`config.mk`:
```
export PLATFORM = ihp-sg13g2
export DESIGN_NAME = vend_txn_controller_flat
export DESIGN_NICKNAME = d
export VERILOG_FILES = /design/src/rtl/vend_txn_controller_if.sv /design/src/rtl/vend_txn_controller.sv /design/src/flat_wrapper.sv
export SDC_FILE = /design/constraint.sdc
export NUM_CORES = 1
export LEC_CHECK = 0
export ABC_AREA = 1
export BUFFER_PORTS_ARGS = -buffer_cell sg13g2_buf_2
export CAP_MARGIN = 20
export CORE_UTILIZATION = 60
export DETAILED_ROUTE_END_ITERATION = 8
export GPL_TIMING_DRIVEN = 0
export PLACE_DENSITY = 0.84
export SETUP_SLACK_MARGIN = 0.4
export SLEW_MARGIN = 30
export SYNTH_ARGS = -nofsm -noshare
export SYNTH_HDL_FRONTEND = slang
export SYNTH_SLANG_ARGS = --single-unit
```
`constraint.sdc`:
```
create_clock -name clock -period 2.45 [get_ports clock]
set_input_delay 0.245 -clock clock [delete_from_list [all_inputs] [get_ports clock]]
set_output_delay 0.245 -clock clock [all_outputs]
set_load 0.03 [all_outputs]
```
`src/rtl/vend_txn_controller_if.sv`:
```
// Handshake/bus bundle between the vending front end (master) and vend_txn_controller (slave).
interface vend_txn_controller_if #(
    parameter int unsigned CW = 4
);
    logic [3:0]    item_number;
    logic          item_valid;
    logic          rs_5_in;
    logic          rs_10_in;
    logic          cancel;
    logic          dispense_ack;
    logic          dispense;
    logic          rs_5_out;
    logic          coin_reject;
    logic          sel_error;
    logic          busy;
    logic [CW-1:0] credit;
    logic          timeout;

    modport master (
        output item_number, item_valid, rs_5_in, rs_10_in, cancel, dispense_ack,
        input  dispense, rs_5_out, coin_reject, sel_error, busy, credit, timeout
    );

    modport slave (
        input  item_number, item_valid, rs_5_in, rs_10_in, cancel, dispense_ack,
        output dispense, rs_5_out, coin_reject, sel_error, busy, credit, timeout
    );
endinterface

```
`src/rtl/vend_txn_controller.sv`:
```
// Shared single-transaction vending sequencer: select, collect, dispense, then change/refund pulses.
// Optional COLLECT inactivity auto-refund is enabled by defining VEND_TIMEOUT_EN.
module vend_txn_controller #(
    parameter int unsigned PRICE1         = 3,
    parameter int unsigned PRICE2         = 4,
    parameter int unsigned PRICE3         = 5,
    parameter int unsigned PRICE4         = 6,
    parameter int unsigned CW             = 4,
    parameter int unsigned TIMEOUT_CYCLES = 1000
) (
    input logic                  clock,
    input logic                  reset,
    vend_txn_controller_if.slave bus
);

    localparam int unsigned PRICE_MAX_12 = (PRICE1 > PRICE2) ? PRICE1 : PRICE2;
    localparam int unsigned PRICE_MAX_34 = (PRICE3 > PRICE4) ? PRICE3 : PRICE4;
    localparam int unsigned PRICE_MAX    = (PRICE_MAX_12 > PRICE_MAX_34) ? PRICE_MAX_12 : PRICE_MAX_34;

    // Credit can overshoot the price by two units before the threshold is seen.
    if ((CW < 2) || ((2 ** CW) <= (PRICE_MAX + 2))) begin : g_cw_check
        $error("vend_txn_controller: CW too narrow for max price + 2");
    end
    if (TIMEOUT_CYCLES == 0) begin : g_timeout_check
        $error("vend_txn_controller: TIMEOUT_CYCLES must be non-zero");
    end

    typedef enum logic [2:0] {
        S_IDLE     = 3'd0,
        S_COLLECT  = 3'd1,
        S_DISPENSE = 3'd2,
        S_CHANGE   = 3'd3,
        S_REFUND   = 3'd4
    } state_e;

    function automatic logic is_one_hot(input logic [3:0] code);
        case (code)
            4'b0001, 4'b0010, 4'b0100, 4'b1000: return 1'b1;
            default:                            return 1'b0;
        endcase
    endfunction

    function automatic logic [CW-1:0] price_of(input logic [3:0] code);
        case (code)
            4'b0001: return CW'(PRICE1);
            4'b0010: return CW'(PRICE2);
            4'b0100: return CW'(PRICE3);
            4'b1000: return CW'(PRICE4);
            default: return {CW{1'b0}};
        endcase
    endfunction

    state_e        state_q;
    logic [CW-1:0] credit_q;
    logic [CW-1:0] change_q;
    logic [CW-1:0] price_q;
    logic          dispense_q;
    logic          rs_5_out_q;
    logic          coin_reject_q;
    logic          sel_error_q;
    logic          busy_q;

    logic          coin_any_s;
    logic [CW-1:0] coin_units_s;
    logic [CW-1:0] credit_d;
    logic [CW-1:0] change_d;

`ifdef VEND_TIMEOUT_EN
    localparam int unsigned TW = (TIMEOUT_CYCLES > 1) ? $clog2(TIMEOUT_CYCLES) : 1;
    logic [TW-1:0] idle_cnt_q;
    logic          timeout_q;
`endif

    // Coin value and the credit/change a coin would produce this cycle.
    always_comb begin
        coin_any_s   = bus.rs_5_in | bus.rs_10_in;
        coin_units_s = {{(CW-2){1'b0}}, bus.rs_10_in, 1'b0} + {{(CW-1){1'b0}}, bus.rs_5_in};
        credit_d     = credit_q + coin_units_s;
        change_d     = credit_d - price_q;
    end

    // Transaction FSM with all outputs registered alongside the state.
    always_ff @(posedge clock) begin
        if (!reset) begin
            state_q       <= S_IDLE;
            credit_q      <= {CW{1'b0}};
            change_q      <= {CW{1'b0}};
            price_q       <= {CW{1'b0}};
            dispense_q    <= 1'b0;
            rs_5_out_q    <= 1'b0;
            coin_reject_q <= 1'b0;
            sel_error_q   <= 1'b0;
            busy_q        <= 1'b0;
`ifdef VEND_TIMEOUT_EN
            idle_cnt_q    <= {TW{1'b0}};
            timeout_q     <= 1'b0;
`endif
        end else begin
            rs_5_out_q    <= 1'b0;
            coin_reject_q <= 1'b0;
            sel_error_q   <= 1'b0;
`ifdef VEND_TIMEOUT_EN
            timeout_q     <= 1'b0;
`endif
            case (state_q)
                S_IDLE: begin
                    coin_reject_q <= coin_any_s;
                    if (bus.item_valid) begin
                        if (is_one_hot(bus.item_number)) begin
                            price_q  <= price_of(bus.item_number);
                            credit_q <= {CW{1'b0}};
                            busy_q   <= 1'b1;
                            state_q  <= S_COLLECT;
`ifdef VEND_TIMEOUT_EN
                            idle_cnt_q <= {TW{1'b0}};
`endif
                        end else begin
                            sel_error_q <= 1'b1;
                        end
                    end
                end

                S_COLLECT: begin
                    if (bus.cancel) begin
                        // A coin arriving together with cancel is handed back, not credited.
                        coin_reject_q <= coin_any_s;
                        if (credit_q != {CW{1'b0}}) begin
                            change_q   <= credit_q - CW'(1);
                            credit_q   <= {CW{1'b0}};
                            rs_5_out_q <= 1'b1;
                            state_q    <= S_REFUND;
                        end else begin
                            busy_q  <= 1'b0;
                            state_q <= S_IDLE;
                        end
                    end else if (coin_any_s) begin
`ifdef VEND_TIMEOUT_EN
                        idle_cnt_q <= {TW{1'b0}};
`endif
                        if (credit_d >= price_q) begin
                            change_q   <= change_d;
                            credit_q   <= {CW{1'b0}};
                            dispense_q <= 1'b1;
                            state_q    <= S_DISPENSE;
                        end else begin
                            credit_q <= credit_d;
                        end
                    end
`ifdef VEND_TIMEOUT_EN
                    else if (idle_cnt_q == TW'(TIMEOUT_CYCLES - 1)) begin
                        timeout_q <= 1'b1;
                        if (credit_q != {CW{1'b0}}) begin
                            change_q   <= credit_q - CW'(1);
                            credit_q   <= {CW{1'b0}};
                            rs_5_out_q <= 1'b1;
                            state_q    <= S_REFUND;
                        end else begin
                            busy_q  <= 1'b0;
                            state_q <= S_IDLE;
                        end
                    end else begin
                        idle_cnt_q <= idle_cnt_q + TW'(1);
                    end
`endif
                end

                S_DISPENSE: begin
                    coin_reject_q <= coin_any_s;
                    if (bus.dispense_ack) begin
                        dispense_q <= 1'b0;
                        if (change_q != {CW{1'b0}}) begin
                            change_q   <= change_q - CW'(1);
                            rs_5_out_q <= 1'b1;
                            state_q    <= S_CHANGE;
                        end else begin
                            busy_q  <= 1'b0;
                            state_q <= S_IDLE;
                        end
                    end
                end

                S_CHANGE, S_REFUND: begin
                    // change_q counts pulses still owed after the one currently high.
                    coin_reject_q <= coin_any_s;
                    if (!rs_5_out_q) begin
                        if (change_q == {CW{1'b0}}) begin
                            busy_q  <= 1'b0;
                            state_q <= S_IDLE;
                        end else begin
                            change_q   <= change_q - CW'(1);
                            rs_5_out_q <= 1'b1;
                        end
                    end
                end

                default: begin
                    state_q    <= S_IDLE;
                    credit_q   <= {CW{1'b0}};
                    change_q   <= {CW{1'b0}};
                    dispense_q <= 1'b0;
                    busy_q     <= 1'b0;
                end
            endcase
        end
    end

    assign bus.dispense    = dispense_q;
    assign bus.rs_5_out    = rs_5_out_q;
    assign bus.coin_reject = coin_reject_q;
    assign bus.sel_error   = sel_error_q;
    assign bus.busy        = busy_q;
    assign bus.credit      = credit_q;
`ifdef VEND_TIMEOUT_EN
    assign bus.timeout     = timeout_q;
`else
    assign bus.timeout     = 1'b0;
`endif

endmodule

```
`src/flat_wrapper.sv`:
```
// flat-port wrapper written by rule: the top's interface ports become plain ports
module vend_txn_controller_flat 
#(
    parameter int unsigned PRICE1         = 3,
    parameter int unsigned PRICE2         = 4,
    parameter int unsigned PRICE3         = 5,
    parameter int unsigned PRICE4         = 6,
    parameter int unsigned CW             = 4,
    parameter int unsigned TIMEOUT_CYCLES = 1000
)
  (clock, reset, bus_item_number, bus_item_valid, bus_rs_5_in, bus_rs_10_in, bus_cancel, bus_dispense_ack, bus_dispense, bus_rs_5_out, bus_coin_reject, bus_sel_error, bus_busy, bus_credit, bus_timeout);
  vend_txn_controller_if #(.CW(CW)) bus_i ();
  input logic clock;
  input logic reset;
  input wire logic [$bits(bus_i.item_number)-1:0] bus_item_number;
  input wire logic [$bits(bus_i.item_valid)-1:0] bus_item_valid;
  input wire logic [$bits(bus_i.rs_5_in)-1:0] bus_rs_5_in;
  input wire logic [$bits(bus_i.rs_10_in)-1:0] bus_rs_10_in;
  input wire logic [$bits(bus_i.cancel)-1:0] bus_cancel;
  input wire logic [$bits(bus_i.dispense_ack)-1:0] bus_dispense_ack;
  output wire logic [$bits(bus_i.dispense)-1:0] bus_dispense;
  output wire logic [$bits(bus_i.rs_5_out)-1:0] bus_rs_5_out;
  output wire logic [$bits(bus_i.coin_reject)-1:0] bus_coin_reject;
  output wire logic [$bits(bus_i.sel_error)-1:0] bus_sel_error;
  output wire logic [$bits(bus_i.busy)-1:0] bus_busy;
  output wire logic [$bits(bus_i.credit)-1:0] bus_credit;
  output wire logic [$bits(bus_i.timeout)-1:0] bus_timeout;
  assign bus_i.item_number = bus_item_number;
  assign bus_i.item_valid = bus_item_valid;
  assign bus_i.rs_5_in = bus_rs_5_in;
  assign bus_i.rs_10_in = bus_rs_10_in;
  assign bus_i.cancel = bus_cancel;
  assign bus_i.dispense_ack = bus_dispense_ack;
  assign bus_dispense = bus_i.dispense;
  assign bus_rs_5_out = bus_i.rs_5_out;
  assign bus_coin_reject = bus_i.coin_reject;
  assign bus_sel_error = bus_i.sel_error;
  assign bus_busy = bus_i.busy;
  assign bus_credit = bus_i.credit;
  assign bus_timeout = bus_i.timeout;
  vend_txn_controller #(.PRICE1(PRICE1), .PRICE2(PRICE2), .PRICE3(PRICE3), .PRICE4(PRICE4), .CW(CW), .TIMEOUT_CYCLES(TIMEOUT_CYCLES)) u_core (.clock(clock), .reset(reset), .bus(bus_i));
endmodule
```
==> results of run 1 <==
-- worst paths after layout --
kind | cells after the start | from | to | slack, ns
hold / removal | 3 | bus_item_valid | u_core.bus.sel_error | 0.24
setup reg to reg | 11 | u_core.bus.credit[0] | u_core.state_q[2] | 0.91
hold reg to reg | 2 | u_core.bus.dispense | u_core.bus.dispense | 0.30
setup / recovery | 11 | u_core.bus.credit[0] | u_core.state_q[2] | 0.91
-- registers in the layout, indices dropped and copies added (netlist names) --
name                    cells
u_core.price_q              3
u_core.change_q             4
u_core.bus.rs_5_out         1
u_core.bus.coin_reject      1
u_core.state_q              3
u_core.bus.dispense         1
u_core.bus.busy             1
u_core.bus.sel_error        1
u_core.bus.credit           3
-- per-stage QoR --
stage,hold WS [ns],area (sq um),utilization,worst slack (ns)
detailed placement,0.292,2830,0.726,0.921
CTS,0.228,2880,0.741,0.924
global placement,0.282,2820,0.724,0.994
finish,0.237,2880,0.741,0.908
floorplan,0.273,2650,-,1.10
global route,0.233,2880,0.741,0.755
-- power by group through the flow --
stage	combinational [mW]	sequential [mW]	clock, mW
2_1_floorplan	0.385	0.582	0
3_3_place_gp	0.523	0.552	0
3_5_place_dp	0.540	0.556	0
4_1_cts	0.545	0.549	0.113
5_1_grt	0.624	0.554	0.124
6_report	0.549	0.549	0.110
-- logic make-up after synthesis --
family	Yosys count	share of synthesized area
AND/OR/NAND/NOR	118	0.388
XOR/XNOR	5	0.0288
flip-flops	18	0.349
AO/OA/AOI/OAI	33	0.129
other	2	0.00575
buffers and inverters	40	0.0992
-- area by class of cell --
type	instances	area, sq um	share of cell area
clock inverters	2	10.9	0.00378
plain buffers	4	43.5	0.0151
tie cells	20	145	0.0504
clock buffers	5	45.4	0.0157
inverters	36	207	0.0718
repair buffers	19	171	0.0592
flip-flops and latches	18	882	0.306
multi-input cells	156	1380	0.478
-- critical path, cell delays in order, from the launching register on --
cell	delay, ns
dfrbpq_1	0.28
xor2_1	0.21
nand2b_1	0.16
a21oi_2	0.10
inv_2	0.04
nand2_2	0.05
nand3_1	0.04
buf_4	0.11
nand3_1	0.21
nand2_1	0.07
nand2_1	0.06
nor2_1	0.08
-- synth_stat cells (2+ instances only) --
cell type  count
nand2_1       34
nor2_1        34
inv_1         32
dfrbpq_1      18
a21oi_1       17
nand3_1       10
nor3_1        10
o21ai_1       10
nand2_2        7
nand4_1        7
nand2b_1       6
nor2b_1        6
inv_2          3
xnor2_1        3
a21oi_2        2
a221oi_1       2
a22oi_1        2
buf_1          2
buf_4          2
xor2_1         2
-- layer usage --
| layer | routed length (microns) | global-route usage |
|---|---|---|
| Metal4 | 277 | 0.00351 |
| Metal3 | 1930 | 0.104 |
| Metal2 | 2420 | 0.188 |
| Metal5 | 42 | 0 |
==> out/metrics.csv, run 1 <==
stage;metric;value;unit
worst_setup_path;end_kind;flip-flop;
flow_run;maxCapViolations;0;
hold_path;min_path_type;primary input to flip-flop;
timing;drv_slew;0;
floorplan;core_area;0.00389;sq mm
power;clkPwrFrac;0.091;
logic_synthesis;synth_area_per_cell;11.7;sq um
timing;worst_pin_slew;0.434;ns
timing;timing.final.crit_period;1.54;ns
floorplan;io_pins;21;
power;p_switching;0.457;mW
floorplan;fp.dieW;99.9;microns
placement;dp_hpwl;3830;microns
floorplan;fp-row-count;16;
power;peakVddDrop;0.00443;V
logic_synthesis;ys_seq_elements;18;
power;combinationalPowerShare;0.454;
routing;wire_per_inst;17.9;microns
clock_network;cts_htree_levels;2;
power;finalPower;1.21;mW
timing;fin_crit_sh;0.629;
clock_network;cts_tree;done;
placement;numPortBuffers;18;
placement;dp.cells;253;
logic_synthesis;synth_top_area_share;0.349;
timing;slew_headroom;0.827;
global_route;grt_max_degree;9;
clock_network;clockRootBuffer;buf_2;
logic_synthesis;synthFlopType;dfrbpq_1;
layout;area_growth;14.2;%
layout;instances_no_fill;260;
layout;final_cell_mix;34 x nand2_1, 34 x inv_1, 34 x nor2_1;
timing;fin_skew;0.0106;ns
logic_synthesis;netlist_area;0.00252;sq mm
global_route;grt_pass1_wl;7800;microns
logic_synthesis;synth_cells;216;
global_route;grt_overflow;0;
worst_setup_path;critical_path_class;flip-flop to flip-flop;
timing;fmaxAchievable;649;MHz
floorplan;taps;0;
logic_synthesis;synth_area_leaders;dfrbpq_1 35%, nand2_1 9.8%, nor2_1 9.8%, inv_1 6.9%, a21oi_1 6.1%;
power;sequentialPowerShare;0.454;
timing;hold_violations;0;
logic_synthesis;yosys_warnings;1;
logic_synthesis;synthDistinctLibCells;27;
timing;drv_fanout;0;
floorplan;die_y;99.9;microns
outcome;status;finished clean;
floorplan;start_util;0.649;
worst_setup_path;crit_path_max_fanout;8;
logic_synthesis;yosys.area.top_type;dfrbpq_1;
routing;drc_errors;0;
layout;nFillCells;213;
clock_network;cts_resized;0;
clock_network;postCtsHoldBufs;0;
routing;vias_per_cell;5.67;
power;internal_power;0.751;mW
layout;final_nets;271;
layout;num_antenna_cells;0;
timing;setup_tns;0;ns
power;swShare;0.378;
layout;drive_gt1_frac;0.150;
logic_synthesis;ys_seq_area_frac;0.349;
power;p_leak;72.2;nW
power;power_density;419;mW/mm^2
clock_network;numCtsBuffers;5;
clock_network;cts_setup_buffers;0;
timing;rsz0062_at_grt;false;
clock_network;path_clk_slew;0.07;ns
clock_network;cts_buffer_depth;2;
clock_network;cts.sinks;18;
clock_network;clock_latency;0.19;ns
routing;postRouteAntennaNets;0;
routing;first_pass_iters;4;
timing;final-setup-viol-count;0;
global_route;first_global_vias;1392;
routing;num_vias;1474;
floorplan;design.die.area;0.00997;sq mm
placement;gpl.final_weighted_congestion;0.512;
global_route;grt_use_total;0.0711;
global_route;antenna_found_initial;0;
worst_setup_path;arrival;1.60;ns
routing;drt_iter0_drc;106;
worst_setup_path;cp.required;2.51;ns
worst_setup_path;start_kind;flip-flop;
routing;routed_wl;4670;microns
Power figures use the tool's default switching activity.
==> run 2: changes to the inputs <==
- CORE_UTILIZATION: 60 -> 52
- PLACE_DENSITY: 0.84 -> 0.77
- clock period: 2.45 -> 1.37 ns (I/O delays scaled with it)
==> run 2 against run 1 <==
The run now ends with negative setup slack unresolved. Register-to-register slack worse by 0.93 ns. Count of clock-buffer cells in the layout is the same. Maximum frequency increased by 10%. Sequential share of layout area decreased by 4.8 points. Critical path type unchanged.
==> out/metrics.csv, run 2 (same netlist as run 1, synthesis figures left out) <==
stage;metric;value;unit;change
worst_setup_path;end_kind;flip-flop;;
clock_network;cts_tree;done;;
power;power_density;735;mW/mm^2;+75%
layout;largest_reg_flops;4;;unchanged
routing;routed_wl;5550;microns;+19%
clock_network;postCtsHoldBufs;0;;unchanged
outcome;violations;negative setup slack;;
layout;fin_util;0.733;;-0.00726
routing;drt_iter0_drc;174;;+64%
power;finalPower;2.53;mW;+110%
floorplan;fp.dieW;105;microns;+4.8%
timing;timing.hold.ws;0.130;ns;-0.107 ns
worst_setup_path;arrival;1.47;ns;-0.13 ns
timing;fin_skew;0.00973;ns;-0.000846 ns
worst_setup_path;start_kind;flip-flop;;
floorplan;fp-row-count;18;;+2
worst_setup_path;cp.required;1.44;ns;-1.07 ns
global_route;grt_use_total;0.0743;;+0.00326
timing;setup_tns;-0.0600;ns;-0.0600 ns
hold_path;min_path_type;primary input to flip-flop;;
worst_setup_path;crit_path_cell_trace;inv_4 > nand2_2 > nand3_1 > buf_1 > a21oi_2 > a21oi_2 > inv_2 > nand2_2 > nand3_1 > buf_4 > nand3_1 > buf_4 > nand2_2 > nand2_2 > nor2_2;;
clock_network;clockRootBuffer;buf_2;;
clock_network;cts.sinks;18;;unchanged
timing;worst_pin_slew;0.231;ns;-0.203 ns
worst_setup_path;cpMaxStageDelayCell;dfrbpq_2;;
floorplan;design.die.area;0.0110;sq mm;+9.9%
global_route;grt_overflow;0;;unchanged
global_route;first_global_vias;1584;;+14%
global_route;antenna_found_initial;0;;unchanged
timing;timing.final.crit_period;1.40;ns;-0.145 ns
routing;postRouteAntennaNets;0;;unchanged
flow_run;maxCapViolations;0;;unchanged
layout;layout_commonest_cell;buf_1;;
placement;dp.cells;253;;unchanged
worst_setup_path;critical_path_class;flip-flop to flip-flop;;
timing;fmaxAchievable;716;MHz;+10%
power;p_leak;96.9;nW;+34%
routing;drc_errors;0;;unchanged
floorplan;start_util;0.537;;-0.112
placement;dp_hpwl;3590;microns;-6.4%
layout;drive_gt1_frac;0.292;;+0.142
clock_network;cts_buffer_depth;2;;unchanged
timing;fin_crit_sh;1.02;;+0.390
outcome;status;finished with violations;;
floorplan;die_y;105;microns;+4.8%
floorplan;taps;0;;unchanged
placement;gpl.final_weighted_congestion;0.503;;-1.9%
routing;wire_per_inst;17.8;microns;-0.93%
floorplan;core_area;0.00470;sq mm;+21%
layout;multi_input_area;0.00153;sq mm;+11%
timing;fin_ws;-0.0266;ns;-0.935 ns
worst_setup_path;crit_top_cell;nand2_2;;
worst_setup_path;crit_path_max_fanout;6;;-2
placement;numPortBuffers;18;;unchanged
timing;final-setup-viol-count;3;;+3
routing;vias_per_cell;5.37;;-5.3%
placement;dp_slack;-0.0335;ns;-0.954 ns
clock_network;clock_latency;0.19;ns;about the same
worst_setup_path;slowest_delay;0.24;ns;-0.04 ns
global_route;grt_pass1_wl;9110;microns;+17%
placement;placed_cell_area;0.00283;sq mm;+0.32%
layout;num_antenna_cells;0;;unchanged
layout;ff_latch_area;891;sq um;+1.0%
timing;drv_slew;0;;unchanged
floorplan;io_pins;21;;unchanged
layout;area_growth;36.7;%;
routing;first_pass_iters;4;;unchanged
clock_network;numCtsBuffers;5;;unchanged
power;peakVddDrop;0.0100;V;+130%
timing;slew_headroom;0.908;;+0.0809
layout;nFillCells;234;;+9.9%
global_route;grt_max_degree;9;;unchanged
clock_network;path_clk_slew;0.06;ns;about the same
routing;num_vias;1675;;+14%
layout;final_nets;323;;+19%
timing;hold_violations;0;;unchanged
layout;top_register;u_core.change_q;;
layout;final_area;0.00345;sq mm;+20%
layout;instances_no_fill;312;;+20%
timing;drv_fanout;0;;unchanged
timing;rsz0062_at_grt;true;;
layout;final_cell_mix;47 x buf_1, 30 x buf_2, 27 x inv_1;;
clock_network;cts_htree_levels;2;;unchanged
==> run 2: worst paths after layout <==
path / startpoint / to / slack [ns] / cells past startpoint
worst max-delay path: u_core.bus.credit[1] / u_core.state_q[1] / -0.03 / 15
worst min-delay path: bus_item_valid / u_core.bus.sel_error / 0.13 / 3
worst max register to register: u_core.bus.credit[1] / u_core.state_q[1] / -0.03 / 15
worst min register to register: u_core.bus.dispense / u_core.bus.dispense / 0.30 / 2
==> run 2: cell type report <==
class,count,share of cell area
Timing Repair Buffer,71,0.165
Sequential cell,18,0.258
Tie cell,20,0.0421
Clock buffer,5,0.0132
Multi-Input combinational cell,156,0.442
Clock inverter,2,0.00316
Inverter,36,0.0637
Buffer,4,0.0126
==> run 2: repair_timing <==
item                       in CTS  in global routing
hold endpoints to repair        0                  0
setup endpoints to repair      17                 17
pin swaps                      15                  9
resized for setup              31                 16
setup buffers                  38                 14
==> run 2: per-layer routing <==
metal | wire (microns) | vias up | share of wire | global-route usage
Metal1 | - | 877 | - | -
Metal2 | 2920 | 719 | 0.53 | 0.202
Metal3 | 2210 | 79 | 0.40 | 0.104
Metal4 | 412 | 0 | 0.074 | 0.00496
Metal5 | 0 | - | 0 | 0
==> run 2: critical path, delay by kind of cell (launching register included) <==
family | cells | cell delay [ns]
buffers and inverters | 5 | 0.41
DFF | 1 | 0.24
AOI/OAI and AO/OA | 2 | 0.12
and+or+nand+nor | 8 | 0.51
==> run 2: where the power goes <==
| part | internal, mW | switching (mW) |
|---|---|---|
| sequential | 0.912 | 0.0722 |
| combinational | 0.558 | 0.793 |
| clock | 0.0770 | 0.120 |
| total | 1.55 | 0.986 |
==> run 3: changes to the inputs <==
- CTS_BUF_LIST: unset -> sg13g2_buf_8 sg13g2_buf_16
==> run 3 against run 2 <==
The flow still finishes with violations (negative setup slack). Sequential share of layout area decreased by 1.7 points. Global-route usage grew 0.44 points. Core utilization grew 5.1 points. First-iteration DRC count increased by 11%. Via count is 11% higher. Critical path depth fell by 1. Largest cell class unchanged. Highest routed layer unchanged.
==> out/metrics.csv, run 3 (same netlist as run 1, synthesis figures left out) <==
stage;metric;value;unit;change
outcome;status;finished with violations;;
outcome;violations;negative setup slack;;
floorplan;core_area;0.00470;sq mm;unchanged
worst_setup_path;crit_top_cell;nand2_2;;
placement;dp_slack;-0.0335;ns;unchanged
layout;fin_util;0.784;;+0.0509
timing;timing.final.crit_period;1.41;ns;+0.0113 ns
floorplan;die_y;105;microns;unchanged
worst_setup_path;end_kind;flip-flop;;
routing;wl_metal2;3450;microns;+18%
routing;num_vias;1859;;+11%
routing;wl_metal4;820;microns;+99%
worst_setup_path;slowest_delay;0.22;ns;-0.02 ns
worst_setup_path;cpMaxStageDelayCell;dfrbpq_2;;
routing;first_pass_iters;4;;unchanged
placement;numPortBuffers;18;;unchanged
worst_setup_path;crit_path_max_fanout;6;;unchanged
global_route;grt_pass1_wl;9510;microns;+4.4%
worst_setup_path;r2r_start;u_core.bus.credit[1];;
placement;dp.cells;253;;unchanged
routing;vias_per_cell;5.74;;+6.9%
floorplan;start_util;0.537;;unchanged
timing;final-setup-viol-count;6;;+3
timing;timing.hold.ws;0.198;ns;+0.0676 ns
floorplan;fp.dieW;105;microns;unchanged
global_route;first_global_vias;1657;;+4.6%
global_route;grt_use_total;0.0787;;+0.00435
hold_path;min_path_type;primary input to flip-flop;;
clock_network;clock_latency;0.14;ns;-0.05 ns
worst_setup_path;startpoint;u_core.bus.credit[1];;
clock_network;cts_buffer_depth;2;;unchanged
floorplan;io_pins;21;;unchanged
worst_setup_path;arrival;1.43;ns;-0.04 ns
timing;rsz0062_at_grt;true;;
timing;slew_headroom;0.906;;-0.00173
worst_setup_path;crit_path_cell_trace;nand2_2 > nand2_1 > nand2_2 > buf_1 > a21oi_2 > a21oi_2 > inv_2 > nand2_2 > nand3_1 > buf_4 > nand3_1 > buf_4 > nor2b_1 > nor2_2;;
routing;drt_iter0_drc;193;;+11%
timing;fin_ws;-0.0379;ns;-0.0113 ns
flow_run;maxCapViolations;0;;unchanged
timing;worst_pin_slew;0.236;ns;+0.00433 ns
clock_network;cts.sinks;18;;unchanged
hold_path;holdCritStartpoint;bus_item_valid;;
routing;postRouteAntennaNets;0;;unchanged
clock_network;cts_htree_levels;2;;unchanged
worst_setup_path;critical_path_class;flip-flop to flip-flop;;
timing;fin_skew;0.00264;ns;-0.00709 ns
timing;setup_tns;-0.110;ns;-0.0501 ns
layout;top_register;u_core.change_q;;
clock_network;numCtsBuffers;5;;unchanged
layout;num_antenna_cells;0;;unchanged
layout;final_nets;335;;+3.7%
routing;routed_wl;6800;microns;+23%
global_route;antenna_found_initial;0;;unchanged
power;peakVddDrop;0.00957;V;-4.5%
timing;fin_crit_sh;1.03;;+0.00825
power;finalPower;2.96;mW;+17%
clock_network;path_clk_slew;0.03;ns;-0.03 ns
routing;wire_per_inst;21.0;microns;+18%
routing;metal3_length;2520;microns;+14%
worst_setup_path;start_kind;flip-flop;;
layout;final_area;0.00369;sq mm;+6.9%
timing;drv_slew;0;;unchanged
global_route;grt_overflow;0;;unchanged
layout;area_growth;46.2;%;
power;p_leak;90.6;nW;-6.5%
timing;fmaxAchievable;710;MHz;-0.80%
layout;final_cell_mix;58 x buf_1, 27 x inv_1, 23 x buf_2;;
placement;dp_hpwl;3590;microns;unchanged
floorplan;taps;0;;unchanged
timing;hold_violations;0;;unchanged
layout;instances_no_fill;324;;+3.8%
worst_setup_path;critPathBufInv;4;;-1
placement;placed_cell_area;0.00283;sq mm;unchanged
placement;gpl.final_weighted_congestion;0.503;;unchanged
layout;layout_commonest_cell;buf_1;;
floorplan;design.die.area;0.0110;sq mm;unchanged
timing;drv_fanout;0;;unchanged
floorplan;fp-row-count;18;;unchanged
clock_network;postCtsHoldBufs;0;;unchanged
layout;drive_gt1_frac;0.312;;+0.0201
clock_network;cts_tree;done;;
routing;drc_errors;0;;unchanged
power;power_density;801;mW/mm^2;+9.1%
worst_setup_path;cp_top_family;simple AND/OR/NAND/NOR gates;;
global_route;grt_max_degree;9;;unchanged
layout;largest_reg_flops;4;;unchanged
clock_network;clockRootBuffer;buf_8;;
worst_setup_path;cp.required;1.39;ns;-0.05 ns
==> run 3: final cells by class <==
class / count / area [sq um]
plain buffers: 4 / 43.5
clock buffers: 5 / 118
clock inverters: 2 / 10.9
fillers: 200 / 1010
inverters: 36 / 220
multi-input cells: 156 / 1560
flip-flops and latches: 18 / 891
tie cells: 20 / 145
repair buffers: 83 / 700
==> run 3: worst paths after layout <==
kind | slack [ns] | cells after the start | end
max | -0.04 | 14 | u_core.state_q[1]
min | 0.20 | 3 | u_core.bus.sel_error
max reg2reg | -0.04 | 14 | u_core.state_q[1]
min reg2reg | 0.30 | 2 | u_core.bus.dispense
==> run 3: timing repair <==
item | 4_1_cts | 5_1_grt
hold endpoints to repair | 0 | 0
setup buffers | 51 | 13
setup endpoints to repair | 17 | 17
pin swaps | 19 | 15
gates resized for setup | 31 | 29
==> run 3: worst reg2reg max path, stage by stage, from the launching register on <==
cell and delay, ns:
dfrbpq_2 0.22, nand2_2 0.10, nand2_1 0.08, nand2_2 0.06, buf_1 0.08, a21oi_2 0.08, a21oi_2 0.06, inv_2 0.04
nand2_2 0.05, nand3_1 0.04, buf_4 0.11, nand3_1 0.09, buf_4 0.12, nor2b_1 0.10, nor2_2 0.06
==> run 3: per-layer routing <==
layer | share of wire | up-vias | GRT usage
Metal4 | 0.12 | 0 | 0.00993
Metal2 | 0.51 | 812 | 0.213
Metal3 | 0.37 | 141 | 0.108
Metal1 | - | 906 | -
Metal5 | 0 | - | 0
==> run 3: power by group <==
| group | switching, mW | internal, mW |
|---|---|---|
| logic | 0.893 | 0.643 |
| clock network | 0.144 | 0.273 |
| registers | 0.0824 | 0.919 |
| total | 1.12 | 1.84 |
